`src/rtl/pipe_ctrl_pkg.sv`:
```
// Shared types and constants for the pipeline stall/flush sequencer.
package pipe_ctrl_pkg;
   typedef enum logic [1:0] {RUN, WAIT, HALT} state_t;
   localparam int REG_W = 5;
   localparam logic [REG_W-1:0] ZERO_REG = 5'd0;
endpackage

```
`src/rtl/pipeline_hazard_ctrl_if.sv`:
```
// Hazard inputs from the pipeline and the register controls returned to it.
interface pipeline_hazard_ctrl_if
   import pipe_ctrl_pkg::*;
#(parameter int CNT_W = 16);
   logic [REG_W-1:0] id_src1;
   logic [REG_W-1:0] id_src2;
   logic             id_two_src;
   logic [REG_W-1:0] ex_dest;
   logic             ex_mem_r_en;
   logic             branch_taken;
   logic             mem_req;
   logic             mem_ready;
   logic             pc_en;
   logic             if_id_en;
   logic             if_id_flush;
   logic             id_ex_en;
   logic             id_ex_flush;
   logic             ex_mem_en;
   logic             mem_wb_bubble;
   logic             mem_timeout;
   logic [CNT_W-1:0] stall_count;

   modport master (
      output id_src1, id_src2, id_two_src, ex_dest, ex_mem_r_en,
             branch_taken, mem_req, mem_ready,
      input  pc_en, if_id_en, if_id_flush, id_ex_en, id_ex_flush,
             ex_mem_en, mem_wb_bubble, mem_timeout, stall_count
   );
   modport slave (
      input  id_src1, id_src2, id_two_src, ex_dest, ex_mem_r_en,
             branch_taken, mem_req, mem_ready,
      output pc_en, if_id_en, if_id_flush, id_ex_en, id_ex_flush,
             ex_mem_en, mem_wb_bubble, mem_timeout, stall_count
   );
endinterface

```
`src/rtl/pipeline_hazard_ctrl_load_use_detect.sv`:
```
// Load-use comparator: ID reads a register that the load in EX has not written yet.
module load_use_detect
   import pipe_ctrl_pkg::*;
(
   input  logic [REG_W-1:0] id_src1,
   input  logic [REG_W-1:0] id_src2,
   input  logic             id_two_src,
   input  logic [REG_W-1:0] ex_dest,
   input  logic             ex_mem_r_en,
   output logic             hazard
);
   // $zero is never a real dependency, it always reads as 0
   assign hazard = ex_mem_r_en && (ex_dest != ZERO_REG) &&
                   ((ex_dest == id_src1) || (id_two_src && (ex_dest == id_src2)));
endmodule

```
`src/rtl/pipeline_hazard_ctrl.sv`:
```
// Stall/flush sequencer for the five-stage pipeline with memory-wait watchdog
// and a saturating stall-cycle counter.
module pipeline_hazard_ctrl
   import pipe_ctrl_pkg::*;
#(
   parameter int MAX_WAIT = 16,
   parameter int CNT_W    = 16
)(
   input  logic                 clk,
   input  logic                 rst,
   pipeline_hazard_ctrl_if.slave bus
);
   localparam logic [7:0] MAX_WAIT_W = 8'(MAX_WAIT);

   state_t           state, state_n;
   logic [7:0]       wait_cnt, wait_cnt_n;
   logic             timeout_n;
   logic             hazard;
   logic             mstall;
   logic [CNT_W-1:0] stall_count;
   logic             mem_timeout;

   load_use_detect u_lud (
      .id_src1     (bus.id_src1),
      .id_src2     (bus.id_src2),
      .id_two_src  (bus.id_two_src),
      .ex_dest     (bus.ex_dest),
      .ex_mem_r_en (bus.ex_mem_r_en),
      .hazard      (hazard)
   );

   assign mstall = bus.mem_req & ~bus.mem_ready;

   // Output priority: reset, halt, memory stall, branch, load-use
   always_comb begin
      bus.pc_en         = 1'b1;
      bus.if_id_en      = 1'b1;
      bus.if_id_flush   = 1'b0;
      bus.id_ex_en      = 1'b1;
      bus.id_ex_flush   = 1'b0;
      bus.ex_mem_en     = 1'b1;
      bus.mem_wb_bubble = 1'b0;
      if (rst) begin
         bus.pc_en         = 1'b0;
         bus.if_id_en      = 1'b0;
         bus.id_ex_en      = 1'b0;
         bus.ex_mem_en     = 1'b0;
         bus.if_id_flush   = 1'b1;
         bus.id_ex_flush   = 1'b1;
         bus.mem_wb_bubble = 1'b1;
      end else if (state == HALT || mstall) begin
         bus.pc_en         = 1'b0;
         bus.if_id_en      = 1'b0;
         bus.id_ex_en      = 1'b0;
         bus.ex_mem_en     = 1'b0;
         bus.mem_wb_bubble = 1'b1;
      end else if (bus.branch_taken) begin
         bus.if_id_flush = 1'b1;
         bus.id_ex_flush = 1'b1;
      end else if (hazard) begin
         bus.pc_en       = 1'b0;
         bus.if_id_en    = 1'b0;
         bus.id_ex_flush = 1'b1;
      end
   end

   always_comb begin
      state_n    = state;
      wait_cnt_n = wait_cnt;
      timeout_n  = mem_timeout;
      case (state)
         RUN: if (mstall) begin
            state_n    = WAIT;
            wait_cnt_n = 8'd1;
         end
         WAIT: if (!mstall) begin
            state_n    = RUN;
            wait_cnt_n = 8'd0;
         end else if (wait_cnt == MAX_WAIT_W) begin
            state_n   = HALT;
            timeout_n = 1'b1;
         end else begin
            wait_cnt_n = wait_cnt + 8'd1;
         end
         default: state_n = HALT;
      endcase
   end

   always_ff @(posedge clk or posedge rst) begin
      if (rst) begin
         state       <= RUN;
         wait_cnt    <= '0;
         mem_timeout <= 1'b0;
         stall_count <= '0;
      end else begin
         state       <= state_n;
         wait_cnt    <= wait_cnt_n;
         mem_timeout <= timeout_n;
         if (!bus.pc_en && stall_count != '1)
            stall_count <= stall_count + 1'b1;
      end
   end

   assign bus.mem_timeout = mem_timeout;
   assign bus.stall_count = stall_count;
endmodule

```
`src/flat_wrapper.sv`:
```
// flat-port wrapper written by rule: the top's interface ports become plain ports
module pipeline_hazard_ctrl_flat import pipe_ctrl_pkg::*;
#(
   parameter int MAX_WAIT = 16,
   parameter int CNT_W    = 16
)
  (clk, rst, bus_id_src1, bus_id_src2, bus_id_two_src, bus_ex_dest, bus_ex_mem_r_en, bus_branch_taken, bus_mem_req, bus_mem_ready, bus_pc_en, bus_if_id_en, bus_if_id_flush, bus_id_ex_en, bus_id_ex_flush, bus_ex_mem_en, bus_mem_wb_bubble, bus_mem_timeout, bus_stall_count);
  pipeline_hazard_ctrl_if #(.CNT_W(CNT_W)) bus_i ();
  input  logic clk;
  input  logic rst;
  input wire logic [$bits(bus_i.id_src1)-1:0] bus_id_src1;
  input wire logic [$bits(bus_i.id_src2)-1:0] bus_id_src2;
  input wire logic [$bits(bus_i.id_two_src)-1:0] bus_id_two_src;
  input wire logic [$bits(bus_i.ex_dest)-1:0] bus_ex_dest;
  input wire logic [$bits(bus_i.ex_mem_r_en)-1:0] bus_ex_mem_r_en;
  input wire logic [$bits(bus_i.branch_taken)-1:0] bus_branch_taken;
  input wire logic [$bits(bus_i.mem_req)-1:0] bus_mem_req;
  input wire logic [$bits(bus_i.mem_ready)-1:0] bus_mem_ready;
  output wire logic [$bits(bus_i.pc_en)-1:0] bus_pc_en;
  output wire logic [$bits(bus_i.if_id_en)-1:0] bus_if_id_en;
  output wire logic [$bits(bus_i.if_id_flush)-1:0] bus_if_id_flush;
  output wire logic [$bits(bus_i.id_ex_en)-1:0] bus_id_ex_en;
  output wire logic [$bits(bus_i.id_ex_flush)-1:0] bus_id_ex_flush;
  output wire logic [$bits(bus_i.ex_mem_en)-1:0] bus_ex_mem_en;
  output wire logic [$bits(bus_i.mem_wb_bubble)-1:0] bus_mem_wb_bubble;
  output wire logic [$bits(bus_i.mem_timeout)-1:0] bus_mem_timeout;
  output wire logic [$bits(bus_i.stall_count)-1:0] bus_stall_count;
  assign bus_i.id_src1 = bus_id_src1;
  assign bus_i.id_src2 = bus_id_src2;
  assign bus_i.id_two_src = bus_id_two_src;
  assign bus_i.ex_dest = bus_ex_dest;
  assign bus_i.ex_mem_r_en = bus_ex_mem_r_en;
  assign bus_i.branch_taken = bus_branch_taken;
  assign bus_i.mem_req = bus_mem_req;
  assign bus_i.mem_ready = bus_mem_ready;
  assign bus_pc_en = bus_i.pc_en;
  assign bus_if_id_en = bus_i.if_id_en;
  assign bus_if_id_flush = bus_i.if_id_flush;
  assign bus_id_ex_en = bus_i.id_ex_en;
  assign bus_id_ex_flush = bus_i.id_ex_flush;
  assign bus_ex_mem_en = bus_i.ex_mem_en;
  assign bus_mem_wb_bubble = bus_i.mem_wb_bubble;
  assign bus_mem_timeout = bus_i.mem_timeout;
  assign bus_stall_count = bus_i.stall_count;
  pipeline_hazard_ctrl #(.MAX_WAIT(MAX_WAIT), .CNT_W(CNT_W)) u_core (.clk(clk), .rst(rst), .bus(bus_i));
endmodule
```
`config.mk`:
```
export PLATFORM = ihp-sg13g2
export DESIGN_NAME = pipeline_hazard_ctrl_flat
export DESIGN_NICKNAME = d
export VERILOG_FILES = /design/src/rtl/pipe_ctrl_pkg.sv /design/src/rtl/pipeline_hazard_ctrl_if.sv /design/src/rtl/pipeline_hazard_ctrl_load_use_detect.sv /design/src/rtl/pipeline_hazard_ctrl.sv /design/src/flat_wrapper.sv
export SDC_FILE = /design/constraint.sdc
export NUM_CORES = 1
export LEC_CHECK = 0
export ABC_AREA = 1
export BUFFER_PORTS_ARGS = -buffer_cell sg13g2_buf_2
export CORE_MARGIN = 25
export CORE_UTILIZATION = 40
export DETAILED_ROUTE_END_ITERATION = 7
export HOLD_SLACK_MARGIN = 0.05
export PLACE_DENSITY = 0.67
export SLEW_MARGIN = 10
export SYNTH_ARGS = -nofsm -noshare
export SYNTH_HDL_FRONTEND = slang
export SYNTH_SLANG_ARGS = --single-unit
```
`constraint.sdc`:
```
create_clock -name clk -period 4.1 [get_ports clk]
set_input_delay 0.205 -clock clk [delete_from_list [all_inputs] [get_ports clk]]
set_output_delay 0.205 -clock clk [all_outputs]
set_load 0.03 [all_outputs]
```
### After elaboration in Yosys (flattened, before gate mapping)

Cells that the tools add are included.

| operators by class | value |
|---|---|
| add/sub/neg operators | 2 |
| equal/unequal tests | 9 |
| mux-type cells | 23 |
| bitwise gates (word level) | 2 |
| reduce and logical (&&, ||, !) cells | 13 |

Operators with widths:

| kind | number |
|---|---|
| $mux W8 | 3 |
| $add A16 B1 Y16 const B | 1 |
| $ne A16 B16 Y1 const B | 1 |
| $pmux W8 S2 | 1 |
| $mux W1 | 15 |
| $eq A5 B5 Y1 | 2 |
| $add A8 B1 Y8 const B | 1 |
| $eq A8 B5 Y1 const B | 1 |
| $mux W2 | 3 |
| $ne A3 B3 Y1 const B | 2 |
| $reduce_and A3 Y1 | 2 |
| $reduce_bool A5 Y1 | 1 |
| $logic_and A1 B1 Y1 | 4 |
| $pmux W2 S2 | 1 |
| $eq A2 B1 Y1 const B | 1 |
| $eq A2 B2 Y1 const B | 1 |
| $logic_not A2 Y1 | 1 |
| $logic_or A1 B1 Y1 | 2 |
| $ne A2 B1 Y1 const B | 1 |
| $reduce_and A2 Y1 | 1 |
| $reduce_bool A2 Y1 | 1 |
| $and A1 B1 Y1 | 1 |
| $logic_not A1 Y1 | 1 |
| $not A1 Y1 | 1 |

| storage, ports and cells | value |
|---|---|
| register bits | 27 |
| input bits | 22 |
| output and inout bits | 24 |

### Logic depth before layout (Yosys ltp)

Gate-level depths: netlist (run 1).

| logic depth | value |
|---|---|
| depth after elaboration | 10 |
| mapped depth | 13 |
| mapped depth without buffers | 13 |

### Cells and area by module

Synthesis (run 1) repeated with hierarchy kept, for this count alone.

| second synthesis, totals | value |
|---|---|
| cell total of the unflattened synthesis | 218 |
| area, all modules | 2,991.9 sq um |

By module, submodules not included:

| module | instances | cells an instance | area each (sq um) | seq. area each (sq um) |
|---|---|---|---|---|
| pipeline_hazard_ctrl | 1 | 184 | 2,678.0 | 1,322.7 |
| load_use_detect | 1 | 34 | 313.9 | 0.0 |

### Worst setup path before layout (run 1)

OpenSTA, ideal clock, no wires.

| path | value |
|---|---|
| kind | register to register |
| start | reg u_core.stall_count[0] (netlist: u_core.bus.stall_count[0]) |
| end | reg u_core.stall_count[4] (netlist: u_core.bus.stall_count[4]) |
| library setup time | 0.118 ns |
| data arrival time | 1.674 ns |
| required time | 3.982 ns |
| path slack | 2.308 ns |
| cell stages (with the launch flop) | 12 |
| path buffers | 1 |
| cell sequence | dfrbpq_1 > nand2_2 > nor3_2 > nand4_1 > nor3_2 > nand3_1 > nor3_2 > nand3_1 > nand2_2 > buf_8 > nand2_2 > nand2_1 |

| on the way | value |
|---|---|
| word-level cells in the longest chain between the ends | 2 |
| elaborated cells on any way between the ends | 3 |

RTL lines:

| item | RTL line | source |
|---|---|---|
| start, declared | pipeline_hazard_ctrl.sv:20 | `logic [CNT_W-1:0] stall_count;` |
| start signal, assigned | pipeline_hazard_ctrl.sv:100 | `stall_count <= stall_count + 1'b1;` |
| branches (longest 2 deep; another with $add A16 B1 Y16) | -- |  |

Several ways; the timed one is not identified.
A chain may end at the register's enable or synchronous reset.

### Final worst setup path (run 1)

| path | value |
|---|---|
| start | reg u_core.stall_count[0] (netlist: u_core.bus.stall_count[0]) |
| end | reg u_core.stall_count[5] (netlist: u_core.bus.stall_count[5]) |

Same word-level chain as after synthesis.

==> impl_metrics.json, run 1 <==
{
  "outcome": "finished, final reports clean",
  "stdcell_area_sq_um": 3430,
  "die-width_um": 136,
  "multi_input_area_sq_um": 1380,
  "wl_metal4_um": 55,
  "tightestPinTransition_ns": 0.330,
  "worstSetupEndpointType": "flip-flop",
  "cts_sinks": 27,
  "hpwlAfterDp_um": 4750,
  "path_max_fanout": 8,
  "criticalPathCategory": "reg -> reg",
  "metal3WireLength_um": 2110,
  "setup_tns_ns": 0,
  "post-cts-setup-buffers": 0,
  "cpMaxStageDelayCell": "nand3_1",
  "synth_area_sq_um": 2940,
  "drive_above_1_share_pct": 24.5,
  "r2r-start": "u_core.bus.stall_count[0]",
  "hp-class": "in -> reg",
  "clk_latency_ns": 0.20,
  "port_buffers": 45,
  "relSlewSlack_pct": 86.8,
  "global_route.usage.total_pct": 4.32,
  "fp.dieH_um": 136,
  "nets": 288,
  "finalSetupViolCount": 0,
  "drv_fanout": 0,
  "synth_seq_cells": 27,
  "antenna_found_initial": 0,
  "taps": 0,
  "hold_viol": 0,
  "layout_common_cells": "buf_2, inv_1, nand2_1",
  "viasPerCell": 5.34,
  "top_layer_used": "Metal4",
  "grt_setup_unrepaired": "no",
  "p_leak_nw": 241,
  "drtIter0Drc": 53,
  "cts_buffer_depth": 2,
  "clkTransAtPathRegs_ns": 0.05,
  "arrival_ns": 2.35,
  "slowest_delay_ns": 0.27,
  "rows": 22,
  "power_density_nw_per_um2": 193,
  "firstDrtPassIters": 4,
  "avgSynthCellArea_sq_um": 13.9,
  "fin_crit_ns": 2.27,
  "grt_pass1_wl_um": 8740,
  "peakVddDrop_mv": 2.04,
  "ctsResizeCount": 0,
  "mostFrequentLayoutCell": "buf_2",
  "skew_ns": 0.00583,
  "route.vias.total": 1414,
  "fill_cells": 441,
  "cap_violations": 0,
  "netlist_instances": 212,
  "drc": 0,
  "place_area_sq_um": 3350,
  "startpoint": "u_core.bus.stall_count[0]",
  "post-place-ws_ns": 1.87,
  "hp-start": "bus_mem_ready",
  "ant_nets": 0,
  "ys_types": 22,
  "cts_inserted_buffers": 5,
  "fmax_mhz": 441,
  "cts.htree.levels": 2,
  "start_util_pct": 41.7,
  "wl_per_cell_um": 22.0,
  "startpoint_type": "flip-flop",
  "core_sq_um": 7070,
  "ioPinCount": 46,
  "cts-root-buf": "buf_4",
  "syn-num-nets": 234,
  "yosysWarnings": 1,
  "die-area_sq_um": 18400,
  "cts_hold_buf": 0,
  "totalWireLength_um": 5840,
  "drv_slew": 0,
  "synth-seq-area-share_pct": 44.9,
  "n_antenna_cell": 0,
  "grt_start_max_net_pins": 9,
  "cp_cell_sequence": "nand2_2 -> nor3_2 -> nand4_1 -> nor3_2 -> nand3_1 -> nor3_2 -> nand3_1 -> nand2_2 -> buf_1 -> nand2_1 -> nand2_1",
  "gp_congestion": 0.515,
  "grt_pass1_vias": 1375,
  "finalCritPeriodShare_pct": 55.4,
  "area_delta_synth_final_pct": 16.4,
  "cts_tree": "done",
  "crit_top_cell": "nor3_2",
  "regArea_sq_um": 1320,
  "wl_metal2_um": 3680,
  "worstPathRequired_ns": 4.18,
  "postLayoutSetupSlackWorst_ns": 1.83,
  "grt_overflow": 0
}
## Yosys cell counts, drive strengths merged
cell	n	area [sq um]
a21oi	12	109
a22oi	1	10.8
and2	1	9.07
buf	5	54.4
dfrbpq	27	1320
inv	35	191
nand2	46	377
nand2b	6	54.4
nand3	23	209
nand3b	1	12.7
nand4	4	43.5
nor2	14	102
nor2b	7	63.5
nor3	4	58.1
nor4	2	21.8
o21ai	8	72.6
xnor2	13	189
xor2	3	43.5
## worst paths after layout
path	to	slack, ns	cells past startpoint
worst max-delay path	u_core.bus.stall_count[5]	1.83	11
worst max register to register	u_core.bus.stall_count[5]	1.83	11
min in group asynchronous	u_core.wait_cnt[5]	0.36	2
worst min register to register	u_core.bus.mem_timeout	0.29	1
worst min-delay path	u_core.wait_cnt[0]	0.25	4
max in group asynchronous	u_core.bus.stall_count[6]	3.21	4
## final cells by class
type                            instances  share of cell area (%)
Sequential cell                        27                    38.6
Multi-Input combinational cell        145                    40.1
Inverter                               35                    5.56
Timing Repair Buffer                   52                    13.4
Clock inverter                          1                   0.159
Clock buffer                            5                    2.12
## registers in the layout, indices dropped and copies added, names as in the netlist
signal	count
u_core.bus.mem_timeout	1
u_core.bus.stall_count	16
u_core.state	2
u_core.wait_cnt	8
## metal layers
layer | up-vias | track usage [%]
Metal5 | - | 0
Metal4 | 0 | 0
Metal3 | 18 | 5.75
Metal2 | 602 | 12.3
Metal1 | 794 | -
## critical path, delay by kind of cell (launching register included)
kind	cells	cell delay (ns)
and+or+nand+nor	10	1.67
DFF	1	0.25
buffers and inverters	1	0.23
## stage by stage
step / total power (W) / hold WS [ns] / utilization [%] / instances
floorplan: 0.000513 / 0.265 / - / 212
global placement: 0.000562 / 0.277 / 47.4 / 259
detailed placement: 0.000565 / 0.276 / 47.4 / 259
CTS: 0.000666 / 0.245 / 48.5 / 265
global route: 0.000690 / 0.276 / 48.5 / 265
finish: 0.000663 / 0.250 / 48.5 / 265
## report_power, final
group / internal (W) / switching [W] / total (W)
registers: 0.000388 / 0.0000266 / 0.000415
logic: 0.0000620 / 0.0000819 / 0.000144
clock network: 0.0000459 / 0.0000575 / 0.000104
total: 0.000496 / 0.000166 / 0.000663
## cell families (layout without fill, tap and decap cells)
| group | count (synthesis) | after routing | synth area share (%) |
|---|---|---|---|
| DFF | 27 | 27 | 44.9 |
| AOI/OAI and AO/OA | 21 | 21 | 6.53 |
| buffers and inverters | 40 | 93 | 8.32 |
| xor gates and xnor gates | 16 | 16 | 7.89 |
| and+or+nand+nor | 108 | 108 | 32.3 |
(Power assumes the default switching activity.)
==> inputs of run 2 (changes only) <==
Clock period 4.1 ns to 2.28 ns, I/O delays scaled along.
==> run 2 against run 1 <==
  * First-iteration DRC count is 32% higher
  * Fmax is 15% higher
  * Hold slack worse by 0.087 ns
  * Clock skew is 0.00067 ns lower
  * Non-clock buffer count is 1 higher
==> impl_metrics.json, run 2 (synthesized netlist as in run 1, its figures left out) <==
{
  "cts_tree": "done",
  "outcome": "finished, final reports clean",
  "reg_top3": "u_core.bus.stall_count x16, u_core.wait_cnt x8, u_core.state x2",
  "drv_fanout": 0,
  "start_util_pct": 41.7,
  "finalCritPeriodShare_pct": 86.7,
  "hold_viol": 0,
  "nets": 289,
  "die-area_sq_um": 18400,
  "drtIter0Drc": 70,
  "global_route.usage.total_pct": 4.31,
  "n_antenna_cell": 0,
  "p_int_w": 0.000893,
  "grt_setup_unrepaired": "no",
  "power_density_nw_per_um2": 344,
  "grt_pass1_wl_um": 8660,
  "grt_overflow": 0,
  "relSlewSlack_pct": 86.6,
  "finalSetupViolCount": 0,
  "rows": 22,
  "taps": 0,
  "cts.htree.levels": 2,
  "postLayoutSetupSlackWorst_ns": 0.302,
  "startpoint_type": "flip-flop",
  "fin_crit_ns": 1.98,
  "path_max_fanout": 8,
  "largest_reg_flops": 16,
  "wl_per_cell_um": 20.7,
  "route.vias.total": 1387,
  "post-place-ws_ns": 0.320,
  "netSwitchingPower_w": 0.000287,
  "clk_latency_ns": 0.20,
  "hp-start": "bus_mem_ready",
  "ioPinCount": 46,
  "cap_violations": 0,
  "hpwlAfterDp_um": 4580,
  "viasPerCell": 5.21,
  "totalWireLength_um": 5520,
  "peakVddDrop_mv": 1.79,
  "layout_common_cells": "buf_2, inv_1, nand2_1",
  "arrival_ns": 2.06,
  "r2r-start": "u_core.bus.stall_count[0]",
  "p_leak_nw": 236,
  "regMostFlops": "u_core.bus.stall_count",
  "worstPathRequired_ns": 2.36,
  "ant_nets": 0,
  "gp_congestion": 0.515,
  "pwr-share-seq_pct": 63.1,
  "tightestPinTransition_ns": 0.336,
  "combPwrFrac_pct": 21.5,
  "antenna_found_initial": 0,
  "drc": 0,
  "cts_sinks": 27,
  "die-width_um": 136,
  "switching_share_pct": 24.3,
  "port_buffers": 45,
  "cts-root-buf": "buf_4",
  "clkTransAtPathRegs_ns": 0.05,
  "worstSetupEndpointType": "flip-flop",
  "fmax_mhz": 506,
  "area_delta_synth_final_pct": 16.7,
  "cts_inserted_buffers": 5,
  "hp-class": "in -> reg",
  "grt_start_max_net_pins": 9,
  "firstDrtPassIters": 4,
  "drv_slew": 0,
  "fp.dieH_um": 136,
  "grt_pass1_vias": 1383,
  "post-cts-setup-buffers": 0,
  "startpoint": "u_core.bus.stall_count[0]",
  "mostFrequentLayoutCell": "buf_2",
  "skew_ns": 0.00516,
  "setup_tns_ns": 0,
  "criticalPathCategory": "reg -> reg",
  "ctsResizeCount": 0,
  "cts_hold_buf": 0,
  "clockPowerShare_pct": 15.4,
  "cts_buffer_depth": 2,
  "core_sq_um": 7070,
  "drive_above_1_share_pct": 24.8
}
## run 2: cell types whose count changed in the layout (fill, tap and decap cells not counted), sizes merged
cell  change
buf       +1
## run 2: power by group through the flow
| stage | Combinational, W | Clock [W] | Sequential [W] |
|---|---|---|---|
| 2_1_floorplan | 0.000123 | 0 | 0.000799 |
| 3_3_place_gp | 0.000257 | 0 | 0.000754 |
| 3_5_place_dp | 0.000258 | 0 | 0.000755 |
| 4_1_cts | 0.000259 | 0.000189 | 0.000746 |
| 5_1_grt | 0.000283 | 0.000207 | 0.000753 |
| 6_report | 0.000254 | 0.000181 | 0.000745 |
## run 2: final cells by class
class	instances	area [sq um]
clock buffer	5	72.6
clock inverter	1	5.44
fill	452	3630
inverter	35	191
multi-input combinational	145	1380
sequential	27	1320
timing repair buffer	53	468
## run 2: per-layer routing
layer / up-vias / wire length [um] / global-route usage [%]
Metal1: 800 / - / -
Metal2: 575 / 3480 / 12.3
Metal3: 12 / 2000 / 5.73
Metal4: 0 / 37 / 0
Metal5: - / 0 / 0
## run 2: critical path, stage by stage, from the launching register on
cell	delay [ns]
dfrbpq_1	0.25
nand2_2	0.09
nor3_2	0.16
nand4_1	0.24
nor3_2	0.17
nand3_1	0.22
nor3_2	0.16
nand3_1	0.14
buf_1	0.17
buf_1	0.15
nand3_1	0.06
nand2_1	0.06
## run 2: final timing paths
kind / endpoint / slack (ns) / cells after the start
max in group asynchronous: u_core.bus.stall_count[6] / 1.72 / 3
min in group asynchronous: u_core.bus.stall_count[0] / 0.27 / 2
min: u_core.wait_cnt[0] / 0.16 / 4
max: u_core.bus.stall_count[8] / 0.30 / 11
max reg2reg: u_core.bus.stall_count[8] / 0.30 / 11
min reg2reg: u_core.bus.mem_timeout / 0.29 / 1
## run 2: per-stage QoR
step	total power (W)	hold slack (ns)	cell area, sq um	std cells	utilization [%]
2_1_floorplan	0.000922	0.265	2940	212	-
3_3_place_gp	0.00101	0.279	3360	260	47.5
3_5_place_dp	0.00101	0.280	3360	260	47.5
4_1_cts	0.00120	0.156	3430	266	48.6
5_1_grt	0.00124	0.167	3430	266	48.6
6_report	0.00118	0.163	3430	266	48.6
